File: config.mk
export PLATFORM = ihp-sg13g2
export DESIGN_NAME = comp_status_unit
export DESIGN_NICKNAME = d
export VERILOG_FILES = /design/src/rtl/comp_status_unit.sv
export SDC_FILE = /design/constraint.sdc
export NUM_CORES = 1
export LEC_CHECK = 0
export BUFFER_PORTS_ARGS = -buffer_cell sg13g2_buf_2
export CELL_PAD_IN_SITES_DETAIL_PLACEMENT = 2
export CELL_PAD_IN_SITES_GLOBAL_PLACEMENT = 2
export CORE_ASPECT_RATIO = 1.2
export CORE_UTILIZATION = 35
export DETAILED_ROUTE_END_ITERATION = 6
export PLACE_DENSITY = 0.88
export SYNTH_ARGS = -nofsm -noshare
export SYNTH_HDL_FRONTEND = slang
export SYNTH_SLANG_ARGS = --single-unit
File: constraint.sdc
create_clock -name clk -period 1.25 [get_ports clk]
set_clock_uncertainty 0.15 [all_clocks]
set_input_delay 0.125 -clock clk [delete_from_list [all_inputs] [get_ports clk]]
set_output_delay 0.125 -clock clk [all_outputs]
set_load 0.1 [all_outputs]
File: src/rtl/comp_status_unit.sv
// Verdict collection stage: takes comparator verdicts, keeps per-task pass/fail
// flags, a fail counter and an ordered event FIFO, all visible through a 4-word slave port.
module comp_status_unit #(
  parameter int CRC_KEY_WIDTH = 4,
  parameter int CRC_KEY_SIZE  = 16,
  parameter int FIFO_DEPTH    = 8
) (
  input  logic                     clk,
  input  logic                     reset,
  input  logic [CRC_KEY_WIDTH-1:0] comp_task,
  input  logic                     comp_mismatch_detected,
  input  logic                     comp_status_write,
  output logic                     comp_status_ack,
  input  logic [1:0]               avs_address,
  input  logic                     avs_read,
  input  logic                     avs_write,
  input  logic [31:0]              avs_writedata,
  output logic [31:0]              avs_readdata,
  output logic                     irq,
  output logic [CRC_KEY_SIZE-1:0]  task_failed
);
  localparam int PW = $clog2(FIFO_DEPTH);
  localparam int CW = PW + 1;
  localparam int EW = CRC_KEY_WIDTH + 1;

  typedef enum logic {IDLE, ACK} state_e;
  state_e state_q, state_d;

  logic [EW-1:0]           mem_q [FIFO_DEPTH];
  logic [EW-1:0]           mem_d [FIFO_DEPTH];
  logic [PW-1:0]           wr_ptr_q, wr_ptr_d, rd_ptr_q, rd_ptr_d;
  logic [CW-1:0]           count_q, count_d;
  logic [CRC_KEY_SIZE-1:0] task_passed_q, task_passed_d, task_failed_q, task_failed_d;
  logic [15:0]             fail_count_q, fail_count_d;
  logic [1:0]              ctrl_q, ctrl_d;
  logic [31:0]             readdata_q, readdata_d;
  logic                    irq_q, irq_d;
  logic                    empty, full, accept, pop;

  assign empty  = (count_q == '0);
  assign full   = count_q[PW];
  assign accept = (state_q == IDLE) && comp_status_write && !full;
  assign pop    = avs_read && (avs_address == 2'd1) && !empty;

  // Handshake FSM
  always_ff @(posedge clk) begin
    if (reset) state_q <= IDLE;
    else       state_q <= state_d;
  end

  always_comb begin
    state_d = state_q;
    case (state_q)
      IDLE:    if (comp_status_write && !full) state_d = ACK;
      ACK:     state_d = IDLE;
      default: state_d = IDLE;
    endcase
  end

  always_comb begin
    comp_status_ack = (state_q == ACK);
  end

  always_comb begin
    mem_d         = mem_q;
    wr_ptr_d      = wr_ptr_q;
    rd_ptr_d      = rd_ptr_q;
    count_d       = count_q;
    task_passed_d = task_passed_q;
    task_failed_d = task_failed_q;
    fail_count_d  = fail_count_q;
    ctrl_d        = ctrl_q;
    readdata_d    = '0;

    // Reads see pre-edge state; an EVENT read pops the head it returns.
    if (avs_read) begin
      case (avs_address)
        2'd0: begin
          readdata_d[CW-1:0]  = count_q;
          readdata_d[8]       = empty;
          readdata_d[9]       = full;
          readdata_d[31:16]   = fail_count_q;
        end
        2'd1: if (!empty) begin
          readdata_d[31]     = 1'b1;
          readdata_d[EW-1:0] = mem_q[rd_ptr_q];
        end
        2'd2: begin
          readdata_d[16 +: CRC_KEY_SIZE] = task_failed_q;
          readdata_d[0 +: CRC_KEY_SIZE]  = task_passed_q;
        end
        default: readdata_d[1:0] = ctrl_q;
      endcase
    end
    if (pop) rd_ptr_d = rd_ptr_q + 1'b1;

    if (avs_write && avs_address == 2'd2) begin
      task_failed_d = task_failed_d & ~avs_writedata[16 +: CRC_KEY_SIZE];
      task_passed_d = task_passed_d & ~avs_writedata[0 +: CRC_KEY_SIZE];
    end
    if (avs_write && avs_address == 2'd3) begin
      ctrl_d = avs_writedata[1:0];
      if (avs_writedata[31]) fail_count_d = '0;
    end

    // Verdict applied after clears so a same-cycle set or count wins.
    if (accept) begin
      mem_d[wr_ptr_q] = {comp_mismatch_detected, comp_task};
      wr_ptr_d        = wr_ptr_q + 1'b1;
      if (comp_mismatch_detected) begin
        task_failed_d[comp_task] = 1'b1;
        if (fail_count_d != 16'hFFFF) fail_count_d = fail_count_d + 16'd1;
      end else begin
        task_passed_d[comp_task] = 1'b1;
      end
    end

    case ({accept, pop})
      2'b10:   count_d = count_q + 1'b1;
      2'b01:   count_d = count_q - 1'b1;
      default: count_d = count_q;
    endcase

    irq_d = (ctrl_d[0] && count_d != '0) || (ctrl_d[1] && |task_failed_d);
  end

  always_ff @(posedge clk) begin
    if (reset) begin
      for (int i = 0; i < FIFO_DEPTH; i++) mem_q[i] <= '0;
      wr_ptr_q      <= '0;
      rd_ptr_q      <= '0;
      count_q       <= '0;
      task_passed_q <= '0;
      task_failed_q <= '0;
      fail_count_q  <= '0;
      ctrl_q        <= '0;
      readdata_q    <= '0;
      irq_q         <= 1'b0;
    end else begin
      mem_q         <= mem_d;
      wr_ptr_q      <= wr_ptr_d;
      rd_ptr_q      <= rd_ptr_d;
      count_q       <= count_d;
      task_passed_q <= task_passed_d;
      task_failed_q <= task_failed_d;
      fail_count_q  <= fail_count_d;
      ctrl_q        <= ctrl_d;
      readdata_q    <= readdata_d;
      irq_q         <= irq_d;
    end
  end

  assign avs_readdata = readdata_q;
  assign irq          = irq_q;
  assign task_failed  = task_failed_q;
endmodule

File: ihp-sg13g2_excerpts/config.mk
# Some lines of ihp-sg13g2/config.mk
# A value set with ?= is a default, which the design's own settings replace.
export DONT_USE_CELLS += \
sg13g2_lgcp_1 \
sg13g2_sighold \
sg13g2_slgcp_1 \
sg13g2_dfrbp_2
export CORE_MARGIN ?= 17.5
export PLACE_DENSITY ?= 0.65
export MIN_ROUTING_LAYER    ?= Metal2
export MAX_ROUTING_LAYER    ?= Metal5
File: ihp-sg13g2_excerpts/tech.lef
# Some lines of ihp-sg13g2/lef/sg13g2_tech.lef
LAYER Metal1
  TYPE ROUTING ;
  DIRECTION HORIZONTAL ;
  PITCH 0.42 ;
  WIDTH 0.16 ;
END Metal1
LAYER Metal2
  TYPE ROUTING ;
  DIRECTION VERTICAL ;
  PITCH 0.48 ;
  WIDTH 0.20 ;
END Metal2
LAYER Metal3
  TYPE ROUTING ;
  DIRECTION HORIZONTAL ;
  PITCH 0.42 ;
  WIDTH 0.20 ;
END Metal3
LAYER Metal4
  TYPE ROUTING ;
  DIRECTION VERTICAL ;
  PITCH 0.48 ;
  WIDTH 0.20 ;
END Metal4
LAYER Metal5
  TYPE ROUTING ;
  DIRECTION HORIZONTAL ;
  PITCH 0.42 ;
  WIDTH 0.20 ;
END Metal5
# Some lines of ihp-sg13g2/lef/sg13g2_stdcell.lef
SITE CoreSite
  CLASS CORE ;
  SIZE 0.48 BY 3.78 ;
END CoreSite
File: ihp-sg13g2_excerpts/setRC.tcl
# Some lines of ihp-sg13g2/setRC.tcl
# Resistance in kohm and capacitance in pF, per um of wire. Final timing uses extracted values instead.
set_layer_rc -layer Metal2 -resistance 2.53519E-03 -capacitance 1.69121E-04
set_layer_rc -layer Metal3 -resistance 1.54329E-03 -capacitance 1.82832E-04
set_layer_rc -layer Metal4 -resistance 6.31424E-04 -capacitance 1.66454E-04
set_layer_rc -layer Metal5 -resistance 6.84051E-04 -capacitance 8.57431E-05
set_wire_rc -signal -resistance 2.07259E-03 -capacitance 1.73072E-04
set_wire_rc -clock -resistance 2.48603E-03 -capacitance 1.44812E-04
File: ihp-sg13g2_excerpts/cells.lib
/* Excerpt of the cell library that the flow read, with its values unchanged. Cells: for some kinds
   of gate, the type with the most instances after synthesis of the first run. It also covers part
   of the worst setup path after layout of the first run. Some of that path's arcs have their delay
   table, with only the index points near the path's slews and loads. Other cells, attributes and
   tables are omitted. */
/* ihp-sg13g2/lib/sg13g2_stdcell_typ_1p20V_25C.lib */
library (sg13g2_stdcell_typ_1p20V_25C) {
  delay_model : table_lookup;
  capacitive_load_unit (1,pf);
  leakage_power_unit : "1pW";
  time_unit : "1ns";
  voltage_unit : "1V";
  input_threshold_pct_fall : 50;
  input_threshold_pct_rise : 50;
  nom_temperature : 25;
  nom_voltage : 1.2;
  output_threshold_pct_fall : 50;
  output_threshold_pct_rise : 50;
  slew_lower_threshold_pct_fall : 20;
  slew_lower_threshold_pct_rise : 20;
  slew_upper_threshold_pct_fall : 80;
  slew_upper_threshold_pct_rise : 80;
  operating_conditions (sg13g2_stdcell_typ_1p20V_25C) {
    process : 1;
    temperature : 25;
    voltage : 1.2;
  }
  lu_table_template (TIMING_DELAY_7x7ds1) {
    variable_1 : input_net_transition;
    variable_2 : total_output_net_capacitance;
  }
  cell (sg13g2_a21oi_1) {
    area : 9.072;
    cell_leakage_power : 114.477;
    pin (Y) {
      direction : "output";
      function : "!((A1*A2)+B1)";
    }
    pin (A1) {
      direction : "input";
      capacitance : 0.00301392;
    }
    pin (A2) {
      direction : "input";
      capacitance : 0.00304949;
    }
    pin (B1) {
      direction : "input";
      capacitance : 0.00287829;
    }
  }
  cell (sg13g2_and3_2) {
    area : 12.7008;
    pin (X) {
      direction : "output";
      function : "(A*B*C)";
      timing () {
        related_pin : "A";
        timing_sense : positive_unate;
        timing_type : combinational;
        cell_rise (TIMING_DELAY_7x7ds1) {
          index_1 ("0.174, 0.3294, 0.6408");
          index_2 ("0.001, 0.0468, 0.078");
          values ( \
            "0.174149, 0.264959, 0.310535", \
            "0.216116, 0.310675, 0.356598", \
            "0.27672, 0.378962, 0.424422" \
          );
        }
      }
    }
    pin (A) {
      direction : "input";
      capacitance : 0.00255446;
    }
    pin (B) {
      direction : "input";
      capacitance : 0.00252396;
    }
    pin (C) {
      direction : "input";
      capacitance : 0.00252784;
    }
  }
  cell (sg13g2_buf_1) {
    area : 7.2576;
    cell_leakage_power : 110.317;
    pin (X) {
      direction : "output";
      function : "A";
    }
    pin (A) {
      direction : "input";
      capacitance : 0.00226339;
    }
  }
  cell (sg13g2_buf_2) {
    area : 9.072;
    pin (X) {
      direction : "output";
      function : "A";
      timing () {
        related_pin : "A";
        timing_sense : positive_unate;
        timing_type : combinational;
        cell_fall (TIMING_DELAY_7x7ds1) {
          index_1 ("0.0966, 0.174, 0.3294");
          index_2 ("0.001, 0.0468");
          values ( \
            "0.0973287, 0.160149", \
            "0.121182, 0.185907", \
            "0.154834, 0.224317" \
          );
        }
      }
    }
    pin (A) {
      direction : "input";
      capacitance : 0.00261926;
    }
  }
  cell (sg13g2_dfrbpq_1) {
    area : 48.9888;
    cell_leakage_power : 510.516;
    pin (Q) {
      direction : "output";
      function : "IQ";
      timing () {
        related_pin : "CLK";
        timing_sense : non_unate;
        timing_type : rising_edge;
        cell_rise (TIMING_DELAY_7x7ds1) {
          index_1 ("0.0186, 0.0966");
          index_2 ("0.001, 0.0234");
          values ( \
            "0.156312, 0.221556", \
            "0.193883, 0.259702" \
          );
        }
      }
    }
    pin (CLK) {
      direction : "input";
      capacitance : 0.00276968;
    }
    pin (D) {
      direction : "input";
      capacitance : 0.00141962;
    }
    pin (RESET_B) {
      direction : "input";
      capacitance : 0.00508666;
    }
    ff (IQ,IQN) {
      clear : "RESET_B'";
      clocked_on : "CLK";
      next_state : "D";
    }
  }
  cell (sg13g2_nand2_1) {
    area : 7.2576;
    cell_leakage_power : 81.2456;
    pin (Y) {
      direction : "output";
      function : "!(A*B)";
    }
    pin (A) {
      direction : "input";
      capacitance : 0.00288593;
    }
    pin (B) {
      direction : "input";
      capacitance : 0.00297812;
    }
  }
  cell (sg13g2_nand4_1) {
    area : 10.8864;
    pin (Y) {
      direction : "output";
      function : "!(A*B*C*D)";
      timing () {
        related_pin : "A";
        timing_sense : negative_unate;
        timing_type : combinational;
        cell_fall (TIMING_DELAY_7x7ds1) {
          index_1 ("0.0186, 0.0966");
          index_2 ("0.001, 0.0234");
          values ( \
            "0.0571422, 0.23621", \
            "0.0832838, 0.269501" \
          );
        }
      }
    }
    pin (A) {
      direction : "input";
      capacitance : 0.00287103;
    }
    pin (B) {
      direction : "input";
      capacitance : 0.00301034;
    }
    pin (C) {
      direction : "input";
      capacitance : 0.00302907;
    }
    pin (D) {
      direction : "input";
      capacitance : 0.00299934;
    }
  }
  cell (sg13g2_nor2_1) {
    area : 7.2576;
    cell_leakage_power : 82.9235;
    pin (Y) {
      direction : "output";
      function : "!(A+B)";
    }
    pin (A) {
      direction : "input";
      capacitance : 0.00304068;
    }
    pin (B) {
      direction : "input";
      capacitance : 0.00291906;
    }
  }
  cell (sg13g2_nor3_2) {
    area : 16.3296;
    pin (Y) {
      direction : "output";
      function : "!(A+B+C)";
      timing () {
        related_pin : "B";
        timing_sense : negative_unate;
        timing_type : combinational;
        cell_rise (TIMING_DELAY_7x7ds1) {
          index_1 ("0.0966, 0.174");
          index_2 ("0.001, 0.0468");
          values ( \
            "0.0892436, 0.298488", \
            "0.103805, 0.324675" \
          );
        }
      }
    }
    pin (A) {
      direction : "input";
      capacitance : 0.00575969;
    }
    pin (B) {
      direction : "input";
      capacitance : 0.0057518;
    }
    pin (C) {
      direction : "input";
      capacitance : 0.00557185;
    }
  }
}
# ---- Cells and area after synthesis of the first run, for the excerpt's cell types
# cell n total_area_um2
set synth_cell_usage {}
lappend synth_cell_usage {dfrbpq_1 134 6564.5}
lappend synth_cell_usage {nand2_1 82 595.1}
lappend synth_cell_usage {a21oi_1 67 607.8}
lappend synth_cell_usage {nor2_1 67 486.3}
lappend synth_cell_usage {buf_1 41 297.6}
lappend synth_cell_usage {nand4_1 14 152.4}
lappend synth_cell_usage {buf_2 10 90.7}
lappend synth_cell_usage {nor3_2 2 32.7}
lappend synth_cell_usage {{types not in the excerpt (28)} 274 3337.6}
lappend synth_cell_usage {{all cells} 691 12164.6}

# ---- Worst setup path after layout of the first run, arc by arc
# Extracted parasitics: loads include the wires, and delays are computed at the effective capacitance, not at the whole load.
dict set report layout_launch {
  kind {reg-to-reg}
  launch_clk_at_ns 0.3793
}
# cell arc edges input_wire_delay_ns in_slew_ns load_cap_pF arc_delay_ns
set layout_path_arcs {}
lappend layout_path_arcs {dfrbpq_1 CLK->Q rise->rise 0.0000 0.0292 0.0180 0.2107}
lappend layout_path_arcs {nand3_1 A->Y rise->fall 0.0004 0.0808 0.0172 0.1692}
lappend layout_path_arcs {nor3_2 B->Y fall->rise 0.0004 0.1648 0.0238 0.2110}
lappend layout_path_arcs {and3_2 A->X rise->rise 0.0007 0.1868 0.0244 0.2239}
lappend layout_path_arcs {nand4_1 A->Y rise->fall 0.0002 0.0766 0.0175 0.2119}
lappend layout_path_arcs {buf_2 A->X fall->fall 0.0003 0.2233 0.0371 0.1834}
lappend layout_path_arcs {a21oi_2 A1->Y fall->rise 0.0006 0.0737 0.0114 0.0920}
dict set report layout_capture {
  arrival_ns 1.6844
  required_ns 1.3437
  slack_ns -0.3408
}

==> impl_metrics.xml, run 1 <==
<?xml version="1.0" encoding="UTF-8"?>
<metrics>
  <group name="setup_path">
    <metric name="endpoint_kind" unit="">flip-flop</metric>
    <metric name="reg2reg_depth" unit="">6</metric>
    <metric name="critPathLaunchType" unit="">flip-flop</metric>
    <metric name="crit-reg2reg-launch" unit="">fail_count_q[7]</metric>
    <metric name="cp.required" unit="ps">1340</metric>
    <metric name="worst_r2r_endpoint" unit="">fail_count_q[2]</metric>
    <metric name="criticalPathCategory" unit="">flip-flop to flip-flop</metric>
    <metric name="critPathMaxFanout" unit="">4</metric>
    <metric name="reg_to_reg_setup_timing_slack" unit="ps">-340</metric>
    <metric name="timing.critical_path.arrival" unit="ps">1680</metric>
  </group>
  <group name="route">
    <metric name="route.detailed.drc" unit="">0</metric>
    <metric name="ant_nets" unit="">0</metric>
    <metric name="drt-pass1-iter-count" unit="">5</metric>
    <metric name="first_iter_violations" unit="">671</metric>
    <metric name="routedWlPerCell" unit="um">43.7</metric>
    <metric name="routed_wirelength" unit="mm">49.9</metric>
    <metric name="route.vias.total" unit="">7595</metric>
    <metric name="viasPerCell" unit="">6.65</metric>
  </group>
  <group name="run_status">
    <metric name="failed_checks" unit="">max-fanout violations, negative setup slack</metric>
    <metric name="outcome" unit="">finished, violations left</metric>
  </group>
  <group name="placement">
    <metric name="buffer_ports.inserted" unit="">93</metric>
    <metric name="post-dp-hpwl" unit="mm">24.8</metric>
    <metric name="post-place-cells" unit="">1020</metric>
    <metric name="post_dp_cell_area" unit="um2">14900</metric>
    <metric name="gp_congestion" unit="">0.446</metric>
  </group>
  <group name="clocking">
    <metric name="cts_tree" unit="">done</metric>
    <metric name="clockRootBuffer" unit="">sg13g2_buf_8</metric>
    <metric name="numCtsBuffers" unit="">49</metric>
    <metric name="insertion_delay_to_the_later_sink_of_the_worst_skew_pair" unit="ps">380</metric>
    <metric name="cts.sink_count" unit="">134</metric>
    <metric name="max-clock-path-buffers" unit="">3</metric>
    <metric name="h-tree-depth" unit="">5</metric>
    <metric name="cts.clk_slew.worst_paths" unit="ps">30</metric>
  </group>
  <group name="global_routing">
    <metric name="grt_pass1_wl" unit="mm">64.0</metric>
    <metric name="overflow" unit="">0</metric>
    <metric name="antenna_found_initial" unit="">0</metric>
    <metric name="grt_pass1_vias" unit="">7199</metric>
    <metric name="global_route.usage.total" unit="%">12.1</metric>
    <metric name="grt_start_max_net_pins" unit="">17</metric>
  </group>
  <group name="timing">
    <metric name="post-route-worst-setup-slack" unit="ps">-341</metric>
    <metric name="timing.final.crit_period" unit="ps">1590</metric>
    <metric name="tightest_slew" unit="ps">320</metric>
    <metric name="clock.fmax" unit="MHz">629</metric>
    <metric name="min_period_over_period" unit="%">127</metric>
    <metric name="final-max-slew-violation-count" unit="">0</metric>
    <metric name="hold-worst-slack" unit="ps">50.9</metric>
    <metric name="rsz0062_at_grt" unit="">true</metric>
    <metric name="final_count_of_negative_setup_slack_endpoints" unit="">104</metric>
    <metric name="final_hold_violating_endpoints" unit="">0</metric>
    <metric name="number_of_max_fanout_violations_in_the_final_report" unit="">1</metric>
    <metric name="timing.slew.headroom" unit="%">87.3</metric>
  </group>
  <group name="layout">
    <metric name="drive_above_1_share" unit="%">31.3</metric>
    <metric name="final_cell_count_no_fill" unit="">1142</metric>
    <metric name="syn2layout_area_growth" unit="%">49.1</metric>
    <metric name="antenna_cells_inserted" unit="">0</metric>
    <metric name="finish.instance_area" unit="um2">18100</metric>
    <metric name="finish.net_count" unit="">1181</metric>
  </group>
  <group name="floorplanning">
    <metric name="io-pin-count" unit="">94</metric>
    <metric name="num_tap_cells" unit="">0</metric>
    <metric name="initial_core_util" unit="%">35.7</metric>
    <metric name="num_rows" unit="">53</metric>
    <metric name="die-width" unit="um">205</metric>
    <metric name="height_of_the_chip" unit="um">239</metric>
    <metric name="coreArea" unit="um2">34000</metric>
    <metric name="die-area" unit="um2">49100</metric>
  </group>
  <group name="logic_synthesis">
    <metric name="synth.top_cell.area_share" unit="%">54.0</metric>
    <metric name="synth.avg_cell_area" unit="um2">17.6</metric>
    <metric name="synth-seq-cells" unit="">134</metric>
    <metric name="synth_seq_area_share" unit="%">54.0</metric>
    <metric name="syn_area" unit="um2">12200</metric>
    <metric name="synth.largest_area_cell" unit="">sg13g2_dfrbpq_1</metric>
    <metric name="postSynth.topFlopCell" unit="">sg13g2_dfrbpq_1</metric>
    <metric name="synth-warning-count" unit="">1</metric>
    <metric name="yosys.cell_count.top_type" unit="">sg13g2_dfrbpq_1</metric>
    <metric name="synthTopCellsByArea" unit="">sg13g2_dfrbpq_1 (54%), sg13g2_a21oi_1 (5.0%), sg13g2_nand2_1 (4.9%), sg13g2_mux2_1 (4.0%), sg13g2_nor2_1 (4.0%)</metric>
    <metric name="netlist_instances" unit="">691</metric>
    <metric name="synth.lib_cells_used.distinct" unit="">36</metric>
    <metric name="synth_common_cells" unit="">sg13g2_dfrbpq_1 (134), sg13g2_nand2_1 (82), sg13g2_a21oi_1 (67), sg13g2_nor2_1 (67), sg13g2_buf_1 (41)</metric>
  </group>
  <group name="worst_hold_path">
    <metric name="hold-path-cell-count" unit="">4</metric>
    <metric name="hold_path_end" unit="">avs_readdata[0]</metric>
    <metric name="hp_class" unit="">input pin to flip-flop</metric>
    <metric name="hp-start" unit="">avs_address[1]</metric>
  </group>
  <group name="run">
    <metric name="max-cap-violations" unit="">0</metric>
  </group>
  <group name="power_and_ir_drop">
    <metric name="power_leakage" unit="nW">1110</metric>
    <metric name="p_per_area" unit="nW/um2">694</metric>
    <metric name="vdd.ir_drop.worst" unit="V">0.0219</metric>
    <metric name="finalPower" unit="mW">12.6</metric>
  </group>
</metrics>
-- through the flow --
step,setup TNS [ps],setup slack [ps],util (%)
finish,-20050,-341,53.3
global route,-26330,-403,53.3
CTS,-4900,-117,51.8
detailed placement,-7850,-269,43.8
global placement,-3740,-184,43.8
floorplan,-5570,-240,-
-- worst max-delay path by stage --
stage / from / endpoint / slack [ps] / cells after the start
after floorplan: comp_status_ack / mem_q[0] / -240 / 8
after global placement: avs_address[0] / irq / -180 / 8
after detailed placement: avs_address[0] / irq / -270 / 8
after CTS: fail_count_q[7] / fail_count_q[14] / -120 / 6
after global routing: fail_count_q[1] / fail_count_q[11] / -400 / 6
final: fail_count_q[7] / fail_count_q[2] / -340 / 6
-- power by group --
group	switching, mW	internal [mW]
sequential	0.0429	5.89
clock	1.87	3.82
combinational	0.569	0.390
-- worst max-delay path, stage by stage (launching register included) --
cell	delay (ps)
sg13g2_dfrbpq_1	210
sg13g2_nand3_1	170
sg13g2_nor3_2	210
sg13g2_and3_2	220
sg13g2_nand4_1	210
sg13g2_buf_2	180
sg13g2_a21oi_2	90
-- kinds of logic (layout without fill, tap and decap cells) --
group                     Yosys count  count (layout)  synth area share (%)
xor gates and xnor gates           22              22                  2.63
DFF                               134             134                  54.0
AOI/OAI and AO/OA                 127             127                  10.3
and+or+nand+nor                   289             289                  20.6
other                               1             134                0.0597
buffers and inverters              81             399                  5.28
muxes                              37              37                  7.16
-- cell type report --
class	count	area, um2
fill	2052	15900
sequential	134	6570
multi-input combinational	475	5460
timing repair buffer	320	3450
clock buffer	50	1510
tie	134	973
inverter	23	125
clock inverter	6	32.7
-- repair_timing --
item                                   in CTS  in global routing
hold buffers                               33                  0
setup buffers                              26                 25
endpoints found under the hold margin      33                  0
setup endpoints to repair                  99                111
resized for setup                          90                 98
pin swaps                                  49                 52
-- sequential cells by signal, indices dropped and copies added, names as in the netlist --
| signal | cells |
|---|---|
| irq | 1 |
| comp_status_ack | 1 |
| rd_ptr_q | 3 |
| wr_ptr_q | 3 |
| mem_q | 40 |
| task_failed | 16 |
| task_passed_q | 16 |
| ctrl_q | 2 |
| fail_count_q | 16 |
| avs_readdata | 32 |
| count_q | 4 |
-- placed cells by master, fill, tap and decap left out, drive strengths merged, types with 27 or more instances in the layout --
master	Yosys	layout
nor2	69	69
inv	23	29
nand2	82	82
buf	58	337
mux2	27	27
dfrbpq	134	134
dlygate4sd3	0	33
tiehi	1	134
a21oi	77	77
-- routing by layer --
metal | vias up | global-route usage, % | wire [um]
Metal5 | - | 0 | 6
Metal4 | 6 | 1.58 | 4570
Metal3 | 411 | 14.1 | 16400
Metal2 | 3950 | 35.1 | 28900
Metal1 | 3228 | - | -
Note: power is estimated with default switching activity, not from simulation.
==> run 2: changes to the inputs <==
--- a/config.mk
+++ b/config.mk
@@ -5,13 +5,14 @@
 export SDC_FILE = /design/constraint.sdc
 export NUM_CORES = 1
 export LEC_CHECK = 0
+export ABC_AREA = 1
 export BUFFER_PORTS_ARGS = -buffer_cell sg13g2_buf_2
 export CELL_PAD_IN_SITES_DETAIL_PLACEMENT = 2
 export CELL_PAD_IN_SITES_GLOBAL_PLACEMENT = 2
 export CORE_ASPECT_RATIO = 1.2
-export CORE_UTILIZATION = 35
+export CORE_UTILIZATION = 34
 export DETAILED_ROUTE_END_ITERATION = 6
-export PLACE_DENSITY = 0.88
+export PLACE_DENSITY = 0.89
 export SYNTH_ARGS = -nofsm -noshare
 export SYNTH_HDL_FRONTEND = slang
 export SYNTH_SLANG_ARGS = --single-unit
==> run 2 against run 1 <==
The run still ends with max-fanout violations, negative setup slack unresolved. First-iteration DRC count rose by 42%. Register-to-register slack got worse by 340 ps. Clock power is 1% higher. Worst hold slack got worse by 18 ps. Combinational power increased by 27%. Flip-flop and latch count did not move. Non-clock buffer count is 85 higher. Count of clock-buffer cells in the layout down 1. Critical path depth increased by 9. Fmax fell by 18%. Sequential share of layout area down 1.2 points. Global-route usage grew 1.9 points.
==> impl_metrics.xml, run 2 <==
<?xml version="1.0" encoding="UTF-8"?>
<metrics>
  <group name="logic_synthesis">
    <metric name="synthTopCellsByArea" unit="">sg13g2_dfrbpq_1 (55%), sg13g2_a21oi_1 (8.3%), sg13g2_o21ai_1 (7.0%), sg13g2_nand2_1 (4.8%), sg13g2_inv_1 (4.7%)</metric>
    <metric name="netlist_instances" unit="">775</metric>
    <metric name="synth_common_cells" unit="">sg13g2_dfrbpq_1 (134), sg13g2_a21oi_1 (108), sg13g2_inv_1 (102), sg13g2_o21ai_1 (91), sg13g2_nand2_1 (78)</metric>
    <metric name="synth.avg_cell_area" unit="um2">15.3</metric>
    <metric name="yosys.cell_count.top_type" unit="">sg13g2_dfrbpq_1</metric>
    <metric name="synth-seq-cells" unit="">134</metric>
    <metric name="synth_seq_area_share" unit="%">55.4</metric>
    <metric name="synth.largest_area_cell" unit="">sg13g2_dfrbpq_1</metric>
    <metric name="postSynth.topFlopCell" unit="">sg13g2_dfrbpq_1</metric>
    <metric name="syn_area" unit="um2">11800</metric>
    <metric name="synth-warning-count" unit="">1</metric>
    <metric name="synth.top_cell.area_share" unit="%">55.4</metric>
    <metric name="synth.lib_cells_used.distinct" unit="">32</metric>
  </group>
  <group name="route">
    <metric name="route.vias.total" unit="">8879</metric>
    <metric name="drt-pass1-iter-count" unit="">5</metric>
    <metric name="first_iter_violations" unit="">950</metric>
    <metric name="ant_nets" unit="">0</metric>
    <metric name="metal4_wirelength" unit="mm">7.05</metric>
    <metric name="route.layer.metal2.wl" unit="mm">32.0</metric>
    <metric name="routedWlPerCell" unit="um">44.9</metric>
    <metric name="route.metal3.wl" unit="mm">20.2</metric>
    <metric name="route.detailed.drc" unit="">0</metric>
    <metric name="routed_wirelength" unit="mm">59.3</metric>
    <metric name="viasPerCell" unit="">6.71</metric>
  </group>
  <group name="timing">
    <metric name="final-max-slew-violation-count" unit="">0</metric>
    <metric name="clock.fmax" unit="MHz">517</metric>
    <metric name="timing.final.crit_period" unit="ps">1940</metric>
    <metric name="timing.slew.headroom" unit="%">88.7</metric>
    <metric name="rsz0062_at_grt" unit="">true</metric>
    <metric name="timing.setup.tns" unit="ps">-37720</metric>
    <metric name="final_hold_violating_endpoints" unit="">0</metric>
    <metric name="post-route-worst-setup-slack" unit="ps">-686</metric>
    <metric name="hold-worst-slack" unit="ps">33.0</metric>
    <metric name="tightest_slew" unit="ps">283</metric>
    <metric name="number_of_max_fanout_violations_in_the_final_report" unit="">1</metric>
    <metric name="min_period_over_period" unit="%">155</metric>
    <metric name="final_count_of_negative_setup_slack_endpoints" unit="">104</metric>
  </group>
  <group name="layout">
    <metric name="final_cell_count_no_fill" unit="">1323</metric>
    <metric name="layout_commonest_cell" unit="">sg13g2_buf_1</metric>
    <metric name="syn2layout_area_growth" unit="%">58.5</metric>
    <metric name="finish.net_count" unit="">1363</metric>
    <metric name="largest_register_ff_count" unit="">40</metric>
    <metric name="drive_above_1_share" unit="%">28.0</metric>
    <metric name="largest-register" unit="">mem_q</metric>
    <metric name="finish.instance_area" unit="um2">18800</metric>
    <metric name="final_util" unit="%">55.2</metric>
    <metric name="most-common-layout-cells" unit="">sg13g2_buf_1 (184), sg13g2_buf_2 (137), sg13g2_tiehi (134)</metric>
    <metric name="antenna_cells_inserted" unit="">0</metric>
  </group>
  <group name="setup_path">
    <metric name="criticalPathCategory" unit="">flip-flop to flip-flop</metric>
    <metric name="crit_path_top_delay_cell" unit="">sg13g2_nand3_1</metric>
    <metric name="most_used_cell_along_the_critical_path" unit="">sg13g2_nand2_2</metric>
    <metric name="timing.critical_path.arrival" unit="ps">2060</metric>
    <metric name="crit_chain" unit="">inv_2, nand3b_1, buf_4, buf_2, buf_8, nand3_1, buf_4, buf_8, nand2_2, xnor2_1, nand3_1, nor2_2, nand2_2, nand2_2, nand2_2</metric>
    <metric name="critPathMaxFanout" unit="">5</metric>
    <metric name="critPathLaunchType" unit="">flip-flop</metric>
    <metric name="cp.required" unit="ps">1370</metric>
    <metric name="timing.critical_path.slowest_cell_delay" unit="ps">210</metric>
    <metric name="endpoint_kind" unit="">flip-flop</metric>
  </group>
  <group name="floorplanning">
    <metric name="num_rows" unit="">53</metric>
    <metric name="coreArea" unit="um2">34000</metric>
    <metric name="die-width" unit="um">205</metric>
    <metric name="height_of_the_chip" unit="um">240</metric>
    <metric name="die-area" unit="um2">49200</metric>
    <metric name="io-pin-count" unit="">94</metric>
    <metric name="num_tap_cells" unit="">0</metric>
    <metric name="initial_core_util" unit="%">34.8</metric>
  </group>
  <group name="clocking">
    <metric name="numCtsBuffers" unit="">49</metric>
    <metric name="h-tree-depth" unit="">5</metric>
    <metric name="max-clock-path-buffers" unit="">3</metric>
    <metric name="clockRootBuffer" unit="">sg13g2_buf_8</metric>
    <metric name="cts.clk_slew.worst_paths" unit="ps">30</metric>
    <metric name="cts.sink_count" unit="">134</metric>
    <metric name="cts_tree" unit="">done</metric>
    <metric name="insertion_delay_to_the_later_sink_of_the_worst_skew_pair" unit="ps">400</metric>
  </group>
  <group name="run_status">
    <metric name="outcome" unit="">finished, violations left</metric>
    <metric name="failed_checks" unit="">max-fanout violations, negative setup slack</metric>
  </group>
  <group name="global_routing">
    <metric name="overflow" unit="">0</metric>
    <metric name="grt_start_max_net_pins" unit="">17</metric>
    <metric name="global_route.usage.total" unit="%">14.0</metric>
    <metric name="antenna_found_initial" unit="">0</metric>
    <metric name="grt_pass1_vias" unit="">8255</metric>
    <metric name="grt_pass1_wl" unit="mm">73.7</metric>
  </group>
  <group name="power_and_ir_drop">
    <metric name="vdd.ir_drop.worst" unit="V">0.0160</metric>
    <metric name="finalPower" unit="mW">13.0</metric>
    <metric name="p_per_area" unit="nW/um2">690</metric>
    <metric name="power_leakage" unit="nW">1080</metric>
  </group>
  <group name="placement">
    <metric name="gp_congestion" unit="">0.462</metric>
    <metric name="buffer_ports.inserted" unit="">93</metric>
    <metric name="post-dp-hpwl" unit="mm">28.8</metric>
    <metric name="post_dp_cell_area" unit="um2">15100</metric>
    <metric name="post-place-cells" unit="">1168</metric>
    <metric name="pre_cts_ws" unit="ps">-487</metric>
  </group>
  <group name="worst_hold_path">
    <metric name="hp_class" unit="">input pin to flip-flop</metric>
  </group>
  <group name="run">
    <metric name="max-cap-violations" unit="">0</metric>
  </group>
</metrics>
## run 2: changes by cell type in the layout (fill, tap and decap cells not counted), moves of 17 or more
cell,before,now
sg13g2_and2_1,26,5
sg13g2_a21oi_1,39,62
sg13g2_mux2_1,26,0
sg13g2_nand2b_1,23,6
sg13g2_inv_1,29,97
sg13g2_nand3_1,16,45
sg13g2_o21ai_1,24,91
sg13g2_buf_1,117,184
## run 2: repair_timing
| action | CTS | global route |
|---|---|---|
| resized for setup | 54 | 176 |
| pin swaps | 18 | 56 |
| setup buffers | 22 | 64 |
| endpoints found under the hold margin | 42 | 5 |
| gates cloned | 0 | 0 |
| endpoints found under the setup margin | 110 | 125 |
| hold buffers | 37 | 2 |
## run 2: area by class of cell
class                   count  area, um2
tie cells                 134        973
flip-flops and latches    134       6580
clock buffers              49       1500
multi-input cells         489       4890
repair buffers            405       4180
inverters                 106        630
fillers                  2092      15300
clock inverters             6       32.7
## run 2: worst max-delay path, delay by kind of cell, from the launching register on
family / cells / cell delay, ps
AND/OR/NAND/NOR: 8 / 780
buffers and inverters: 6 / 510
flip-flops: 1 / 190
XOR/XNOR: 1 / 150
## run 2: per-layer routing
metal	global-route usage (%)	share of wire, %
Metal2	39.9	54
Metal3	16.4	34
Metal4	2.47	12
Metal5	0	0.14
## run 2: report_power, final
group          switching (mW)  internal (mW)
Combinational           0.771          0.454
Clock                    1.94           3.82
Sequential             0.0520           5.93
## run 2: final timing paths
path,start,endpoint,slack (ps),cells after the start
worst max-delay path,count_q[3],irq,-690,15
worst min-delay path,avs_writedata[18],task_failed[2],30,4
worst max register to register,count_q[3],irq,-690,15
worst min register to register,mem_q[36],mem_q[36],140,2
## run 2: cells by family (layout without fill, tap and decap cells)
| family | count (synthesis) | after routing | share of synthesized area [%] |
|---|---|---|---|
| flip-flops | 134 | 134 | 55.4 |
| AND/OR/NAND/NOR | 252 | 252 | 17.6 |
| other | 1 | 134 | 0.0613 |
| buffers and inverters | 151 | 566 | 7.86 |
| AO/OA/AOI/OAI | 229 | 229 | 18.1 |
| XOR/XNOR | 8 | 8 | 0.980 |
==> run 3: changes to the inputs <==
--- a/config.mk
+++ b/config.mk
@@ -7,10 +7,10 @@
 export LEC_CHECK = 0
 export ABC_AREA = 1
 export BUFFER_PORTS_ARGS = -buffer_cell sg13g2_buf_2
-export CELL_PAD_IN_SITES_DETAIL_PLACEMENT = 2
-export CELL_PAD_IN_SITES_GLOBAL_PLACEMENT = 2
+export CELL_PAD_IN_SITES_DETAIL_PLACEMENT = 1
+export CELL_PAD_IN_SITES_GLOBAL_PLACEMENT = 1
 export CORE_ASPECT_RATIO = 1.2
-export CORE_UTILIZATION = 34
+export CORE_UTILIZATION = 41
 export DETAILED_ROUTE_END_ITERATION = 6
 export PLACE_DENSITY = 0.89
 export SYNTH_ARGS = -nofsm -noshare
==> run 3 against run 2 <==
The run still ends with max-fanout violations, negative setup slack unresolved. Via count about the same. Flip-flop and latch count unchanged. Cell area decreased by 2.3%. Count of clock-buffer cells in the layout unchanged. Largest power group unchanged. Sequential share of layout area increased by 0.82 points. First-iteration DRC count increased by 20%. Worst hold slack about the same. Critical path depth unchanged. Global-route usage increased by 0.42 points. Largest cell class unchanged. Combinational power decreased by 7%. Sequential power about the same.
==> impl_metrics.xml, run 3 (synthesis results as in run 2) <==
<?xml version="1.0" encoding="UTF-8"?>
<metrics>
  <group name="floorplanning">
    <metric name="num_rows" unit="">48</metric>
    <metric name="io-pin-count" unit="">94</metric>
    <metric name="num_tap_cells" unit="">0</metric>
    <metric name="coreArea" unit="um2">28000</metric>
    <metric name="height_of_the_chip" unit="um">221</metric>
    <metric name="die-area" unit="um2">42100</metric>
    <metric name="initial_core_util" unit="%">42.3</metric>
    <metric name="die-width" unit="um">190</metric>
  </group>
  <group name="power_and_ir_drop">
    <metric name="power_share_of_the_combinational_group" unit="%">8.8</metric>
    <metric name="p_sw" unit="mW">2.68</metric>
    <metric name="p_per_area" unit="nW/um2">699</metric>
    <metric name="finalPower" unit="mW">12.8</metric>
    <metric name="power.share.sequential" unit="%">46.6</metric>
    <metric name="internal_power" unit="mW">10.2</metric>
    <metric name="switching_share" unit="%">20.9</metric>
    <metric name="vdd.ir_drop.worst" unit="V">0.0164</metric>
    <metric name="clk_network_pwr_share" unit="%">44.6</metric>
    <metric name="power_leakage" unit="nW">580</metric>
  </group>
  <group name="clocking">
    <metric name="h-tree-depth" unit="">5</metric>
    <metric name="max-clock-path-buffers" unit="">3</metric>
    <metric name="clockRootBuffer" unit="">sg13g2_buf_8</metric>
    <metric name="cts.sink_count" unit="">134</metric>
    <metric name="cts_tree" unit="">done</metric>
    <metric name="cts.clk_slew.worst_paths" unit="ps">30</metric>
    <metric name="insertion_delay_to_the_later_sink_of_the_worst_skew_pair" unit="ps">390</metric>
    <metric name="numCtsBuffers" unit="">49</metric>
  </group>
  <group name="layout">
    <metric name="layout_commonest_cell" unit="">sg13g2_buf_1</metric>
    <metric name="most-common-layout-cells" unit="">sg13g2_buf_1 (166), sg13g2_buf_2 (138), sg13g2_tiehi (134)</metric>
    <metric name="finish.net_count" unit="">1335</metric>
    <metric name="final_cell_count_no_fill" unit="">1295</metric>
    <metric name="drive_above_1_share" unit="%">27.2</metric>
    <metric name="largest-register" unit="">mem_q</metric>
    <metric name="largest_register_ff_count" unit="">40</metric>
    <metric name="syn2layout_area_growth" unit="%">55.0</metric>
    <metric name="antenna_cells_inserted" unit="">0</metric>
  </group>
  <group name="route">
    <metric name="first_iter_violations" unit="">1144</metric>
    <metric name="viasPerCell" unit="">6.86</metric>
    <metric name="routed_wirelength" unit="mm">52.7</metric>
    <metric name="ant_nets" unit="">0</metric>
    <metric name="routedWlPerCell" unit="um">40.7</metric>
    <metric name="route.vias.total" unit="">8886</metric>
    <metric name="route.detailed.drc" unit="">0</metric>
    <metric name="drt-pass1-iter-count" unit="">5</metric>
  </group>
  <group name="run">
    <metric name="max-cap-violations" unit="">0</metric>
  </group>
  <group name="setup_path">
    <metric name="critPathMaxFanout" unit="">8</metric>
    <metric name="reg_to_reg_setup_timing_slack" unit="ps">-730</metric>
    <metric name="timing.critical_path.arrival" unit="ps">2080</metric>
    <metric name="crit-reg2reg-launch" unit="">count_q[3]</metric>
    <metric name="cp.required" unit="ps">1350</metric>
    <metric name="criticalPathCategory" unit="">flip-flop to flip-flop</metric>
    <metric name="endpoint_kind" unit="">flip-flop</metric>
    <metric name="worst_r2r_endpoint" unit="">fail_count_q[7]</metric>
    <metric name="reg2reg_depth" unit="">15</metric>
    <metric name="critPathLaunchType" unit="">flip-flop</metric>
  </group>
  <group name="placement">
    <metric name="pre_cts_ws" unit="ps">-459</metric>
    <metric name="post-dp-hpwl" unit="mm">25.1</metric>
    <metric name="buffer_ports.inserted" unit="">93</metric>
    <metric name="post-place-cells" unit="">1163</metric>
    <metric name="gp_congestion" unit="">0.464</metric>
  </group>
  <group name="timing">
    <metric name="hold-worst-slack" unit="ps">33.5</metric>
    <metric name="final_count_of_negative_setup_slack_endpoints" unit="">105</metric>
    <metric name="min_period_over_period" unit="%">159</metric>
    <metric name="number_of_max_fanout_violations_in_the_final_report" unit="">1</metric>
    <metric name="rsz0062_at_grt" unit="">true</metric>
    <metric name="post-route-worst-setup-slack" unit="ps">-733</metric>
    <metric name="final_hold_violating_endpoints" unit="">0</metric>
    <metric name="tightest_slew" unit="ps">487</metric>
    <metric name="final-max-slew-violation-count" unit="">0</metric>
    <metric name="timing.final.crit_period" unit="ps">1980</metric>
    <metric name="timing.slew.headroom" unit="%">80.6</metric>
    <metric name="clock.fmax" unit="MHz">504</metric>
  </group>
  <group name="global_routing">
    <metric name="grt_start_max_net_pins" unit="">17</metric>
    <metric name="antenna_found_initial" unit="">0</metric>
    <metric name="overflow" unit="">0</metric>
    <metric name="grt_pass1_vias" unit="">8073</metric>
    <metric name="grt_pass1_wl" unit="mm">66.1</metric>
    <metric name="global_route.usage.total" unit="%">14.4</metric>
  </group>
  <group name="run_status">
    <metric name="outcome" unit="">finished, violations left</metric>
    <metric name="failed_checks" unit="">max-fanout violations, negative setup slack</metric>
  </group>
  <group name="worst_hold_path">
    <metric name="hold_path_end" unit="">task_failed[7]</metric>
    <metric name="hold-path-cell-count" unit="">5</metric>
    <metric name="hp_class" unit="">input pin to flip-flop</metric>
    <metric name="hp-start" unit="">avs_writedata[23]</metric>
  </group>
</metrics>
## run 3: cell count changes in the layout (fill, tap and decap cells not counted), moves of 6 or more
cell / change
sg13g2_buf_8: -6
sg13g2_buf_1: -18
sg13g2_a21oi_2: -12
sg13g2_a21oi_1: +12
## run 3: what timing repair did
item                                   4_1_cts  5_1_grt
setup endpoints to repair                  108      127
gates resized for setup                     37      153
setup buffers                               25       39
endpoints found under the hold margin       39        0
pin swaps                                   18       45
hold buffers                                35        0
## run 3: cell type report
type	instances	area [um2]
Multi-Input combinational cell	489	4800
Tie cell	134	973
Sequential cell	134	6580
Clock inverter	6	32.7
Inverter	106	637
Clock buffer	49	1500
Fill cell	1871	9680
Timing Repair Buffer	377	3840
## run 3: power groups by stage
stage / Clock, mW / Sequential [mW] / Combinational, mW
final: 5.73 / 5.98 / 1.13
after global routing: 5.91 / 5.98 / 1.19
after CTS: 5.53 / 5.97 / 0.867
after detailed placement: 0 / 6.01 / 0.727
after global placement: 0 / 6.01 / 0.697
after floorplan: 0 / 6.06 / 0.349
## run 3: how the worst max path moves through the flow
| stage | start | end | slack, ps | cells past startpoint |
|---|---|---|---|---|
| after CTS | count_q[3] | fail_count_q[12] | -540 | 13 |
| after global routing | count_q[3] | fail_count_q[7] | -800 | 15 |
| after detailed placement | count_q[3] | irq | -460 | 14 |
| after global placement | count_q[3] | irq | -410 | 10 |
| after floorplan | comp_status_ack | fail_count_q[10] | -540 | 11 |
| final | count_q[3] | fail_count_q[7] | -730 | 15 |
## run 3: critical path, stage by stage (launching register included)
cell and delay (ps):
sg13g2_dfrbpq_2 190, sg13g2_inv_2 40, sg13g2_nand3b_1 80, sg13g2_buf_4 100
sg13g2_nor2_2 90, sg13g2_inv_4 50, sg13g2_nor3_2 90, sg13g2_nand3b_1 110
sg13g2_buf_4 100, sg13g2_nor3_2 130, sg13g2_nand3_1 140, sg13g2_buf_4 120
sg13g2_nor2b_2 100, sg13g2_nand2_2 120, sg13g2_buf_8 130, sg13g2_a21oi_2 100
## run 3: metal layers
metal | wire (um) | GRT usage, %
Metal2 | 26600 | 40.2
Metal3 | 17000 | 16.3
Metal4 | 8970 | 4.68
Metal5 | 132 | 0
## run 3: through the flow
stage | TNS (ps) | utilization (%) | area (um2)
floorplan | -17280 | - | 12800
global placement | -26190 | 53.6 | 15000
detailed placement | -32810 | 53.6 | 15000
CTS | -28400 | 62.2 | 17500
global route | -40360 | 65.5 | 18400
finish | -32850 | 65.5 | 18400
